**config.mk**
```make
export PLATFORM = ihp-sg13g2
export DESIGN_NAME = mem_port_arbiter
export DESIGN_NICKNAME = d
export VERILOG_FILES = /design/src/rtl/mem_port_arbiter.sv
export SDC_FILE = /design/constraint.sdc
export NUM_CORES = 1
export LEC_CHECK = 0
export BUFFER_PORTS_ARGS = -buffer_cell sg13g2_buf_2
export CORE_MARGIN = 20
export CORE_UTILIZATION = 48
export CTS_CLUSTER_DIAMETER = 60
export DETAILED_ROUTE_END_ITERATION = 8
export PLACE_DENSITY = 0.92
export SYNTH_ARGS = -nofsm -noshare
export SYNTH_HDL_FRONTEND = slang
export SYNTH_SLANG_ARGS = --single-unit
```
**constraint.sdc**
```tcl
create_clock -name clk -period 1.5 [get_ports clk]
set_clock_uncertainty 0.1 [all_clocks]
set_input_delay 0.225 -clock clk [delete_from_list [all_inputs] [get_ports clk]]
set_output_delay 0.225 -clock clk [all_outputs]
set_load 0.05 [all_outputs]
```
**src/rtl/mem_port_arbiter.sv**
```systemverilog
// mem_port_arbiter: shares one unified memory between the core datapath
// (port C) and a DMA/program-loader (port D). Each access runs as a
// registered IDLE -> BUSY -> DONE transaction against a ready-handshaked
// memory; the owner receives a one-cycle ack in DONE.
// Optional build macro: ARB_TIMEOUT_EN (abort a BUSY access after TIMEOUT
// cycles without mem_ready and raise a sticky err).
module mem_port_arbiter #(
    parameter int CORE_PRIORITY = 0,
    parameter int MAX_BURST     = 4,
    parameter int TIMEOUT       = 16
) (
    input  logic        clk,
    input  logic        reset,
    input  logic        c_req,
    input  logic        c_r_wbar,
    input  logic [31:0] c_addr,
    input  logic [31:0] c_wdata,
    output logic [31:0] c_rdata,
    output logic        c_ack,
    input  logic        d_req,
    input  logic        d_r_wbar,
    input  logic [31:0] d_addr,
    input  logic [31:0] d_wdata,
    output logic [31:0] d_rdata,
    output logic        d_ack,
    output logic        mem_req,
    output logic        mem_r_wbar,
    output logic [31:0] mem_addr,
    output logic [31:0] mem_wdata,
    input  logic [31:0] mem_rdata,
    input  logic        mem_ready,
    output logic [1:0]  grant,
    output logic        err
);

    typedef enum logic [1:0] {IDLE, BUSY, DONE} state_t;

    state_t      state, next_state;
    logic        last_d;      // 1 = D owned the previous transaction
    logic [3:0]  burst_cnt;   // consecutive C grants made while D waited
    logic        pick_c, pick_d;
    logic        finish;      // BUSY ends this edge (ready or timeout)
    logic        abort;       // BUSY ends by timeout

`ifdef ARB_TIMEOUT_EN
    logic [7:0]  tmo_cnt;
`endif

    // State register
    always_ff @(posedge clk or negedge reset) begin
        if (!reset) state <= IDLE;
        else        state <= next_state;
    end

    // Arbitration decision and next-state logic
    always_comb begin
        next_state = state;
        pick_c     = 1'b0;
        pick_d     = 1'b0;
        finish     = 1'b0;
        abort      = 1'b0;
        unique case (state)
            IDLE: begin
                if (c_req && d_req) begin
                    if (CORE_PRIORITY != 0) pick_c = (burst_cnt != 4'(MAX_BURST));
                    else                    pick_c = last_d;
                    pick_d = !pick_c;
                end else begin
                    pick_c = c_req;
                    pick_d = d_req;
                end
                if (pick_c || pick_d) next_state = BUSY;
            end
            BUSY: begin
                if (mem_ready) begin
                    finish = 1'b1;
                end
`ifdef ARB_TIMEOUT_EN
                else if (tmo_cnt == 8'(TIMEOUT - 1)) begin
                    // tmo_cnt counts BUSY cycles already elapsed, so this is
                    // the TIMEOUT-th BUSY cycle without mem_ready
                    finish = 1'b1;
                    abort  = 1'b1;
                end
`endif
                if (finish) next_state = DONE;
            end
            DONE:    next_state = IDLE;
            default: next_state = IDLE;
        endcase
    end

    // Transaction registers: memory strobe/address/data, grant, acks, rdata
    always_ff @(posedge clk or negedge reset) begin
        if (!reset) begin
            mem_req    <= 1'b0;
            mem_r_wbar <= 1'b1;
            mem_addr   <= '0;
            mem_wdata  <= '0;
            c_rdata    <= '0;
            d_rdata    <= '0;
            c_ack      <= 1'b0;
            d_ack      <= 1'b0;
            grant      <= 2'b00;
            last_d     <= 1'b1;
            burst_cnt  <= '0;
        end else begin
            c_ack <= 1'b0;
            d_ack <= 1'b0;
            unique case (state)
                IDLE: begin
                    if (pick_c || pick_d) begin
                        mem_req    <= 1'b1;
                        grant      <= {pick_d, pick_c};
                        last_d     <= pick_d;
                        mem_r_wbar <= pick_c ? c_r_wbar : d_r_wbar;
                        mem_addr   <= pick_c ? c_addr   : d_addr;
                        mem_wdata  <= pick_c ? c_wdata  : d_wdata;
                        if (pick_d || !d_req)
                            burst_cnt <= '0;
                        else if (burst_cnt != 4'(MAX_BURST))
                            burst_cnt <= burst_cnt + 4'd1;
                    end
                end
                BUSY: begin
                    if (finish) begin
                        mem_req <= 1'b0;
                        c_ack   <= grant[0];
                        d_ack   <= grant[1];
                        if (!abort && mem_r_wbar) begin
                            if (grant[0]) c_rdata <= mem_rdata;
                            if (grant[1]) d_rdata <= mem_rdata;
                        end
                    end
                end
                DONE:    grant <= 2'b00;
                default: grant <= 2'b00;
            endcase
        end
    end

`ifdef ARB_TIMEOUT_EN
    // BUSY cycle counter and sticky timeout flag
    always_ff @(posedge clk or negedge reset) begin
        if (!reset) begin
            tmo_cnt <= '0;
            err     <= 1'b0;
        end else begin
            if (state != BUSY)  tmo_cnt <= '0;
            else if (!finish)   tmo_cnt <= tmo_cnt + 8'd1;
            if (abort)          err <= 1'b1;
        end
    end
`else
    assign err = 1'b0;
`endif

endmodule
```
==> impl_metrics.csv, run 1 <==
group,metric,value,unit
min_path,hold_end,"mem_addr[15]",
cells_and_area,area_growth,65.9,%
route,dr_total_vias,7579,
critical_path,cp.arrival,1570,ps
critical_path,r2r-start,"state[0]",
die,die_x,192,um
placement,dpl.hpwl,25.0,mm
synth,synthCells,540,
clock_tree,cts_max_path_buffers,3,
die,core-area,22300,sq um
timing,hold_violations,0,
route,antenna_left,0,
critical_path,reg2reg_to,"mem_addr[5]",
die,tap_cells,0,
synth,synth.area.top_cells,"dfrbpq_1 61%, mux2_1 9.9%, a221oi_1 8.4%",
route,drt_pass1_iterations,5,
power,clockPowerShare,22.8,%
timing,setup_viol,0,
timing,maxSlewViolCount,0,
clock_tree,cts.sinks,137,
timing,min_period,1440,ps
power,p_switching,7.28,mW
timing,relSlewSlack,87.6,%
timing,worstMarginPinSlew,310,ps
clock_tree,clk_latency,360,ps
die,die_area,36700,sq um
power,peakVddDrop,16.8,mV
power,intPower,12.9,mW
cells_and_area,n_antenna_cell,0,
placement,gp_congestion,0.655,
route,routed_wl,45.3,mm
global_routing,grt_antenna_before_repair,0,
placement,placed_cell_area,14100,sq um
global_routing,grt_usage,15.4,%
route,via_per_inst,6.79,
critical_path,end_kind,"flop",
timing,timing.hold.ws,13.1,ps
synth,ys_seq_area_share,60.8,%
min_path,min_from,"c_addr[15]",
synth,synthDistinctLibCells,26,
power,power_frac_seq,40.2,%
min_path,hold_class,"input pin to flop",
clock_tree,cts_tree,"built",
global_routing,grt_max_degree,17,
clock_tree,path_clk_slew,30,ps
die,ios,302,
synth,netlist_area,11000,sq um
critical_path,r2r_cells,7,
route,drc,0,
route,drtIter0Drc,851,
die,start_util,49.5,%
synth,ys_seq_elements,137,
clock_tree,htree_levels,5,
die,rows,39,
cells_and_area,post-route-util,82.1,%
clock_tree,numCtsBuffers,49,
cells_and_area,drive_gt1_share,34.2,%
cells_and_area,final_area,18300,sq um
placement,port_buffers,300,
clock_tree,cts_root_buffer,"buf_8",
outcome,violations,"max-fanout violations",
min_path,hold_depth,3,
die,die_y,192,um
cells_and_area,ff_latch_area,6710,sq um
route,avgRoutedWirePerCell,40.6,um
critical_path,required,1630,ps
global_routing,grt_pass1_vias,7278,
outcome,outcome,"finished with violations",
run,maxCapViolations,0,
cells_and_area,nFillCells,619,
global_routing,gr-total-overflow,0,
synth,ys_warn_count,1,
cells_and_area,multi_input_area,3080,sq um
power,p_comb_share,37.0,%
critical_path,r2r_slack,60,ps
critical_path,crit_path_max_fanout,8,
critical_path,worst-setup-path-type,"flop to flop",
timing,fmax,0.692,GHz
timing,drv_fanout,1,
power,leakagePower,482,nW
synth,synth_fp_nets,707,
timing,period_share,96.3,%
cells_and_area,fin_nets,1276,
synth,ys.flop_type,"dfrbpq_1",
critical_path,critPathLaunchType,"flop",
power,powerDensity,1100,nW/um^2
synth,synth_top_cell_area_share,60.8,%
global_routing,grt_pass1_wl,61.4,mm
synth,syn_area_per_cell,20.4,sq um
synth,synth_top_cell_by_area,"dfrbpq_1",
power,swShare,36.0,%
## cells in the mapped netlist (all sizes together) (2+ instances only)
cell type and count:
a221oi 64, dfrbpq 137, nor4 64, nor2 4
inv 136, nor3 2, o21ai 6, buf 46
mux2 64, a21oi 2, nand2b 4
## registers in the layout (all words and copies together) (netlist names)
| name | flops |
|---|---|
| c_rdata | 32 |
| state | 2 |
| mem_req | 1 |
| mem_r_wbar | 1 |
| d_rdata | 32 |
| d_ack | 1 |
| c_ack | 1 |
| mem_addr | 32 |
| mem_wdata | 32 |
| last_d | 1 |
| grant | 2 |
## layout by cell type (no fill, tap or decap)
cell type	instances
buf_8	36
mux2_2	4
or4_1	1
a21oi_1	2
a221oi_1	64
and3_1	1
nand2b_1	4
or2_2	1
tielo	1
nand4_1	1
nor3_2	2
buf_2	316
inv_1	145
nor4_1	64
mux2_1	60
nand3b_1	1
buf_16	16
and2_1	1
nor2_1	4
dlygate4sd3_1	161
dfrbpq_1	137
nor2b_1	1
o21ai_1	6
buf_4	6
a22oi_1	1
nand3_1	1
or3_2	1
buf_1	78
## worst max path at each step
| stage | from | endpoint | slack (ps) | cells past startpoint |
|---|---|---|---|---|
| after floorplan | grant[1] | d_rdata[0] | 310 | 4 |
| after global routing | state[1] | mem_wdata[29] | -50 | 5 |
| after detailed placement | mem_ready | d_rdata[2] | 30 | 5 |
| final | state[0] | mem_addr[5] | 60 | 7 |
| after CTS | state[0] | d_rdata[29] | 20 | 4 |
| after global placement | mem_ready | d_rdata[23] | 100 | 5 |
## metal layers
layer,wire (um),share of wire [%],track usage [%]
Metal5,264,0.58,0.230
Metal4,5430,12,2.02
Metal3,18600,41,22.3
Metal2,20900,46,39.4
## critical path, cell delays in order, from the launching register on
cell	delay, ps
dfrbpq_1	230
nor2_1	160
and3_1	250
buf_8	130
buf_8	70
buf_1	170
buf_1	120
a221oi_1	90
## repair_timing
action | 4_1_cts | 5_1_grt
endpoints found under the hold margin | 128 | 2
endpoints found under the setup margin | 0 | 30
hold buffers | 159 | 2
gates resized for setup | 0 | 0
setup buffers | 0 | 2
## cells by family after synthesis
kind of cell    after synthesis  synth area share (%)
buf+inv                     182                  11.2
other cells                   1                0.0657
flops                       137                  60.8
compound gates               73                  9.17
simple gates                 83                  8.14
mux                          64                  10.6
## metrics by stage
stage	std cells	setup TNS [ps]	total power, mW	setup WS (ps)
2_1_floorplan	540	0	12.4	312
3_3_place_gp	892	0	14.6	100
3_5_place_dp	895	0	14.8	30.5
4_1_cts	1112	0	19.6	17.4
5_1_grt	1116	-71.1	20.7	-49.7
6_report	1116	0	20.2	55.5
## power by group through the flow
stage	sequential (mW)	clock (mW)	combinational, mW
after floorplan	10.5	0	1.88
after global placement	7.95	0	6.63
after detailed placement	7.99	0	6.77
after CTS	7.99	4.53	7.08
after global routing	8.21	4.77	7.77
final	8.12	4.60	7.48
## layout make-up
class	count	area share (%)
clock inverters	9	0.268
multi-input cells	220	16.8
tie cells	1	0.0396
inverters	136	4.04
flip-flops and latches	137	36.7
repair buffers	564	34.0
clock buffers	49	8.21
Note: power is estimated with default switching activity, not from simulation.
==> run 2: changes to the inputs <==
==> config.mk (replaced) <==
export PLATFORM = ihp-sg13g2
export DESIGN_NAME = mem_port_arbiter
export DESIGN_NICKNAME = d
export VERILOG_FILES = /design/src/rtl/mem_port_arbiter.sv
export SDC_FILE = /design/constraint.sdc
export NUM_CORES = 1
export LEC_CHECK = 0
export CORE_UTILIZATION = 50
export CTS_CLUSTER_DIAMETER = 60
export DETAILED_ROUTE_END_ITERATION = 8
export DONT_BUFFER_PORTS = 1
export PLACE_DENSITY = 0.79
export SYNTH_ARGS = -nofsm -noshare
export SYNTH_HDL_FRONTEND = slang
export SYNTH_SLANG_ARGS = --single-unit
==> run 2 against run 1 <==
The flow still finishes with violations (max-fanout violations). Final cell count decreased by 29%. Critical path depth fell by 2. Combinational power down 61%. Maximum frequency rose by 0.63%. First-iteration DRC count fell by 12%. Non-clock buffer count is 322 lower. Sequential share of layout area up 6.6 points. Global-route usage down 3.0 points. Power is 8.3% lower. Utilization decreased by 9.3 points. Final area is 15% lower.
==> impl_metrics.csv, run 2 (synthesized netlist as in run 1, its figures left out) <==
group,metric,value,unit
outcome,outcome,"finished with violations",
outcome,violations,"max-fanout violations",
timing,setup_viol,0,
power,p_switching,6.61,mW
min_path,hold_depth,3,
die,die_area,33700,sq um
power,power.total,18.5,mW
critical_path,end_kind,"flop",
critical_path,cp.arrival,1580,ps
timing,timing.hold.ws,42.7,ps
cells_and_area,n_antenna_cell,0,
timing,period_share,95.7,%
power,p_comb_share,15.9,%
global_routing,gr-total-overflow,0,
power,swShare,35.6,%
critical_path,r2r_cells,5,
global_routing,grt_antenna_before_repair,0,
placement,dp_cells,566,
clock_tree,cts.sinks,137,
clock_tree,clk_latency,360,ps
timing,rsz0062_at_grt,"yes",
cells_and_area,fin_nets,954,
route,drt_pass1_iterations,5,
clock_tree,htree_levels,5,
route,routed_wl,34.4,mm
die,rows,38,
power,clockPowerShare,24.6,%
route,dr_total_vias,5760,
critical_path,critPathLaunchType,"flop",
route,dr_wl_metal4,3.28,mm
run,maxCapViolations,0,
global_routing,grt_pass1_wl,45.9,mm
route,drtIter0Drc,746,
cells_and_area,post-route-util,72.9,%
cells_and_area,final_cells,794,
cells_and_area,final_common_cell,"dlygate4sd3_1",
timing,relSlewSlack,87.5,%
cells_and_area,nFillCells,732,
global_routing,grt_usage,12.4,%
global_routing,grt_pass1_vias,5463,
clock_tree,postCtsSetupBuffers,0,
cells_and_area,area_growth,40.7,%
die,tap_cells,0,
die,core-area,21300,sq um
clock_tree,numCtsBuffers,49,
die,ios,302,
route,antenna_left,0,
power,intPower,11.9,mW
power,leakagePower,547,nW
timing,min_period,1440,ps
timing,drv_fanout,4,
critical_path,worst-setup-path-type,"flop to flop",
cells_and_area,drive_gt1_share,9.57,%
route,wl_metal3,15.1,mm
die,die_y,184,um
power,peakVddDrop,22.2,mV
timing,worstMarginPinSlew,314,ps
min_path,min_from,"d_req",
die,die_x,184,um
route,drt-metal2-wl,16.0,mm
cells_and_area,layout_common_cells,"167 x dlygate4sd3_1, 145 x inv_1, 137 x dfrbpq_1, 64 x nor4_1, 64 x a221oi_1",
timing,hold_violations,0,
min_path,hold_class,"input pin to flop",
clock_tree,cts_root_buffer,"buf_8",
route,via_per_inst,7.25,
power,power_frac_seq,59.6,%
critical_path,crit_start,"state[0]",
clock_tree,path_clk_slew,30,ps
placement,port_buffers,0,
die,start_util,51.8,%
timing,tns,0,ps
critical_path,required,1640,ps
placement,pre_cts_ws,110,ps
placement,gp_congestion,0.617,
cells_and_area,final_area,15500,sq um
timing,maxSlewViolCount,0,
global_routing,grt_max_degree,138,
clock_tree,cts_max_path_buffers,3,
placement,dpl.hpwl,19.8,mm
route,avgRoutedWirePerCell,43.4,um
power,powerDensity,1190,nW/um^2
clock_tree,cts_tree,"built",
timing,fmax,0.697,GHz
placement,placed_cell_area,11100,sq um
critical_path,r2r-start,"state[0]",
route,drc,0,
critical_path,crit_path_max_fanout,7,
timing,finalWorstSetupSlack,64.6,ps
run 2: changes by cell type in the layout (fill, tap and decap cells not counted), moves of 3 or more:
cell	previous run	this run
buf_2	316	11
buf_1	78	58
dlygate4sd3_1	161	167
buf_16	16	19
buf_4	6	3
buf_8	36	33
run 2: layout make-up:
cell class | count | area (sq um) | share of cell area, %
clock inverter | 9 | 49.0 | 0.315
tie | 1 | 7.26 | 0.0467
multi-input combinational | 220 | 3090 | 19.9
inverter | 136 | 740 | 4.77
sequential | 137 | 6710 | 43.2
timing repair buffer | 242 | 3430 | 22.1
clock buffer | 49 | 1500 | 9.69
run 2: final timing paths:
check | slack (ps) | end
worst max-delay path | 60 | mem_addr[3]
worst min-delay path | 40 | grant[1]
worst max register to register | 60 | mem_addr[3]
worst min register to register | 180 | d_ack
max in group asynchronous | 190 | mem_wdata[25]
min in group asynchronous | 450 | c_ack
run 2: critical path, stage by stage (launching register included):
cell           delay (ps)
dfrbpq_1              220
or2_2                 230
buf_1                 140
nor4_1                160
a221oi_1               70
dlygate4sd3_1         410
run 2: metal layers:
metal / global-route usage [%] / vias to the layer above / part of all wire, %
Metal5: 0 / - / 0.15
Metal4: 1.93 / 12 / 9.5
Metal3: 19.4 / 459 / 44
Metal2: 29.7 / 2781 / 47
Metal1: - / 2508 / -
run 2: power by group through the flow:
stage	Combinational, mW	Sequential (mW)	Clock, mW
after detailed placement	2.34	11.0	0
after floorplan	1.88	10.5	0
after global routing	3.16	11.2	4.79
after CTS	2.58	11.0	4.55
after global placement	2.17	11.0	0
final	2.94	11.0	4.56
run 2: what timing repair did:
item                                    4_1_cts  5_1_grt
hold buffers                                126       44
endpoints found under the setup margin        0        2
resized for setup                             0        3
hold endpoints to repair                    193       91
==> run 3: changes to the inputs <==
--- a/config.mk
+++ b/config.mk
@@ -9,6 +9,7 @@
 export CTS_CLUSTER_DIAMETER = 60
 export DETAILED_ROUTE_END_ITERATION = 8
 export DONT_BUFFER_PORTS = 1
+export MAX_ROUTING_LAYER = Metal4
 export PLACE_DENSITY = 0.79
 export SYNTH_ARGS = -nofsm -noshare
 export SYNTH_HDL_FRONTEND = slang
==> run 3 against run 2 <==
The flow finishes with violations (negative hold slack, max-fanout violations). Register-to-register slack worse by 20 ps. Count of clock-buffer cells in the layout unchanged. Final cell count up 0.50%. Critical path depth is the same. Utilization is 0.17 points higher. Power rose by 0.18%. Maximum frequency is 1.2% lower. Final area rose by 0.23%. Via count about the same. Critical endpoint is now d_rdata[9]. Highest routed layer is now Metal4.
==> impl_metrics.csv, run 3 (synthesized netlist as in run 1, its figures left out) <==
group,metric,value,unit
outcome,outcome,"finished with violations",
outcome,violations,"negative hold slack, max-fanout violations",
clock_tree,path_clk_slew,30,ps
die,tap_cells,0,
timing,relSlewSlack,69.1,%
critical_path,critPathLaunchType,"flop",
placement,dp_cells,566,
timing,hold_violations,12,
critical_path,worst-setup-path-type,"flop to flop",
clock_tree,numCtsBuffers,49,
timing,setup_viol,0,
route,drt_pass1_iterations,5,
global_routing,grt_pass1_vias,5502,
global_routing,grt_pass1_wl,46.0,mm
placement,gp_congestion,0.778,
route,wl_metal3,15.6,mm
run,maxCapViolations,0,
timing,maxSlewViolCount,0,
cells_and_area,drive_gt1_share,9.40,%
clock_tree,clk_latency,360,ps
timing,period_share,96.8,%
route,drc,0,
critical_path,path_cells,"nand3b_1 > nor3_2 > buf_4 > buf_1 > mux2_1",
die,core-area,21300,sq um
power,peakVddDrop,16.9,mV
power,powerDensity,1190,nW/um^2
cells_and_area,layout_common_cells,"168 x dlygate4sd3_1, 145 x inv_1, 137 x dfrbpq_1, 64 x nor4_1, 64 x a221oi_1",
timing,drv_fanout,5,
critical_path,crit_path_max_fanout,8,
global_routing,grt_antenna_before_repair,0,
route,dr_total_vias,5759,
cells_and_area,final_cells,798,
placement,pre_cts_ws,110,ps
route,drt-metal2-wl,16.3,mm
cells_and_area,fin_nets,958,
die,ios,302,
die,die_area,33700,sq um
route,antenna_left,0,
timing,tns,0,ps
cells_and_area,final_common_cell,"dlygate4sd3_1",
cells_and_area,area_growth,41.0,%
global_routing,gr-total-overflow,0,
critical_path,required,1640,ps
die,die_x,184,um
placement,port_buffers,0,
power,leakagePower,545,nW
die,rows,38,
timing,finalWorstSetupSlack,47.6,ps
cells_and_area,post-route-util,73.1,%
cells_and_area,final_area,15600,sq um
clock_tree,htree_levels,5,
clock_tree,cts_tree,"built",
route,routed_wl,35.2,mm
route,dr_wl_metal4,3.33,mm
timing,rsz0062_at_grt,"yes",
critical_path,end_kind,"flop",
critical_path,slowest_stage,"buf_1",
placement,dpl.hpwl,19.8,mm
critical_path,cp.arrival,1590,ps
clock_tree,cts.sinks,137,
route,via_per_inst,7.22,
timing,timing.hold.ws,-23.0,ps
timing,fmax,0.689,GHz
route,avgRoutedWirePerCell,44.1,um
global_routing,grt_usage,17.2,%
cells_and_area,n_antenna_cell,0,
clock_tree,cts_max_path_buffers,3,
route,drtIter0Drc,769,
cells_and_area,nFillCells,728,
placement,placed_cell_area,11100,sq um
timing,worstMarginPinSlew,775,ps
die,start_util,51.8,%
timing,min_period,1450,ps
critical_path,worst_path_largest_cell_delay,250,ps
min_path,hold_class,"input pin to asynchronous set/reset pin",
die,die_y,184,um
clock_tree,cts_root_buffer,"buf_8",
global_routing,grt_max_degree,138,
power,power.total,18.6,mW
==> run 3: per-layer routing <==
| layer | share of wire (%) | vias to the layer above | track usage [%] |
|---|---|---|---|
| Metal5 | 0 | - | - |
| Metal4 | 9.4 | 0 | 1.66 |
| Metal3 | 44 | 459 | 19.4 |
| Metal2 | 46 | 2784 | 30.0 |
| Metal1 | - | 2516 | - |
==> run 3: report_power, final <==
group	switching [mW]	internal, mW
Clock	1.37	3.17
Combinational	1.54	1.44
Sequential	3.72	7.32
Total	6.63	11.9
==> run 3: area by class of cell <==
type / instances / area, sq um / share of cell area [%]
Multi-Input combinational cell: 220 / 3090 / 19.8
Clock inverter: 9 / 49.0 / 0.315
Tie cell: 1 / 7.26 / 0.0466
Sequential cell: 137 / 6710 / 43.1
Timing Repair Buffer: 246 / 3460 / 22.3
Inverter: 136 / 740 / 4.76
Clock buffer: 49 / 1500 / 9.66
==> run 3: critical path, delay by kind of cell (launching register included) <==
kind / cells / cell delay, ps
buffers and inverters: 2 / 400
and+or+nand+nor: 2 / 350
muxes: 1 / 250
DFF: 1 / 240
==> run 3: path summary, 6_finish.rpt <==
path                           endpoint  startpoint  depth (start not counted)  slack (ps)
hold reg to reg                   d_ack    grant[1]                          2         180
setup / recovery             d_rdata[9]    state[0]                          5          50
hold / removal               c_rdata[6]       reset                          1         -20
max in group asynchronous  mem_wdata[9]       reset                          1         330
min in group clk               grant[1]       d_req                          3          40
setup reg to reg             d_rdata[9]    state[0]                          5          50
==> run 3: what timing repair did <==
item                       4_1_cts  5_1_grt
setup buffers                    0        3
setup endpoints to repair        0        2
hold endpoints to repair       193       84
resized for setup                0        2
hold buffers                   126       45
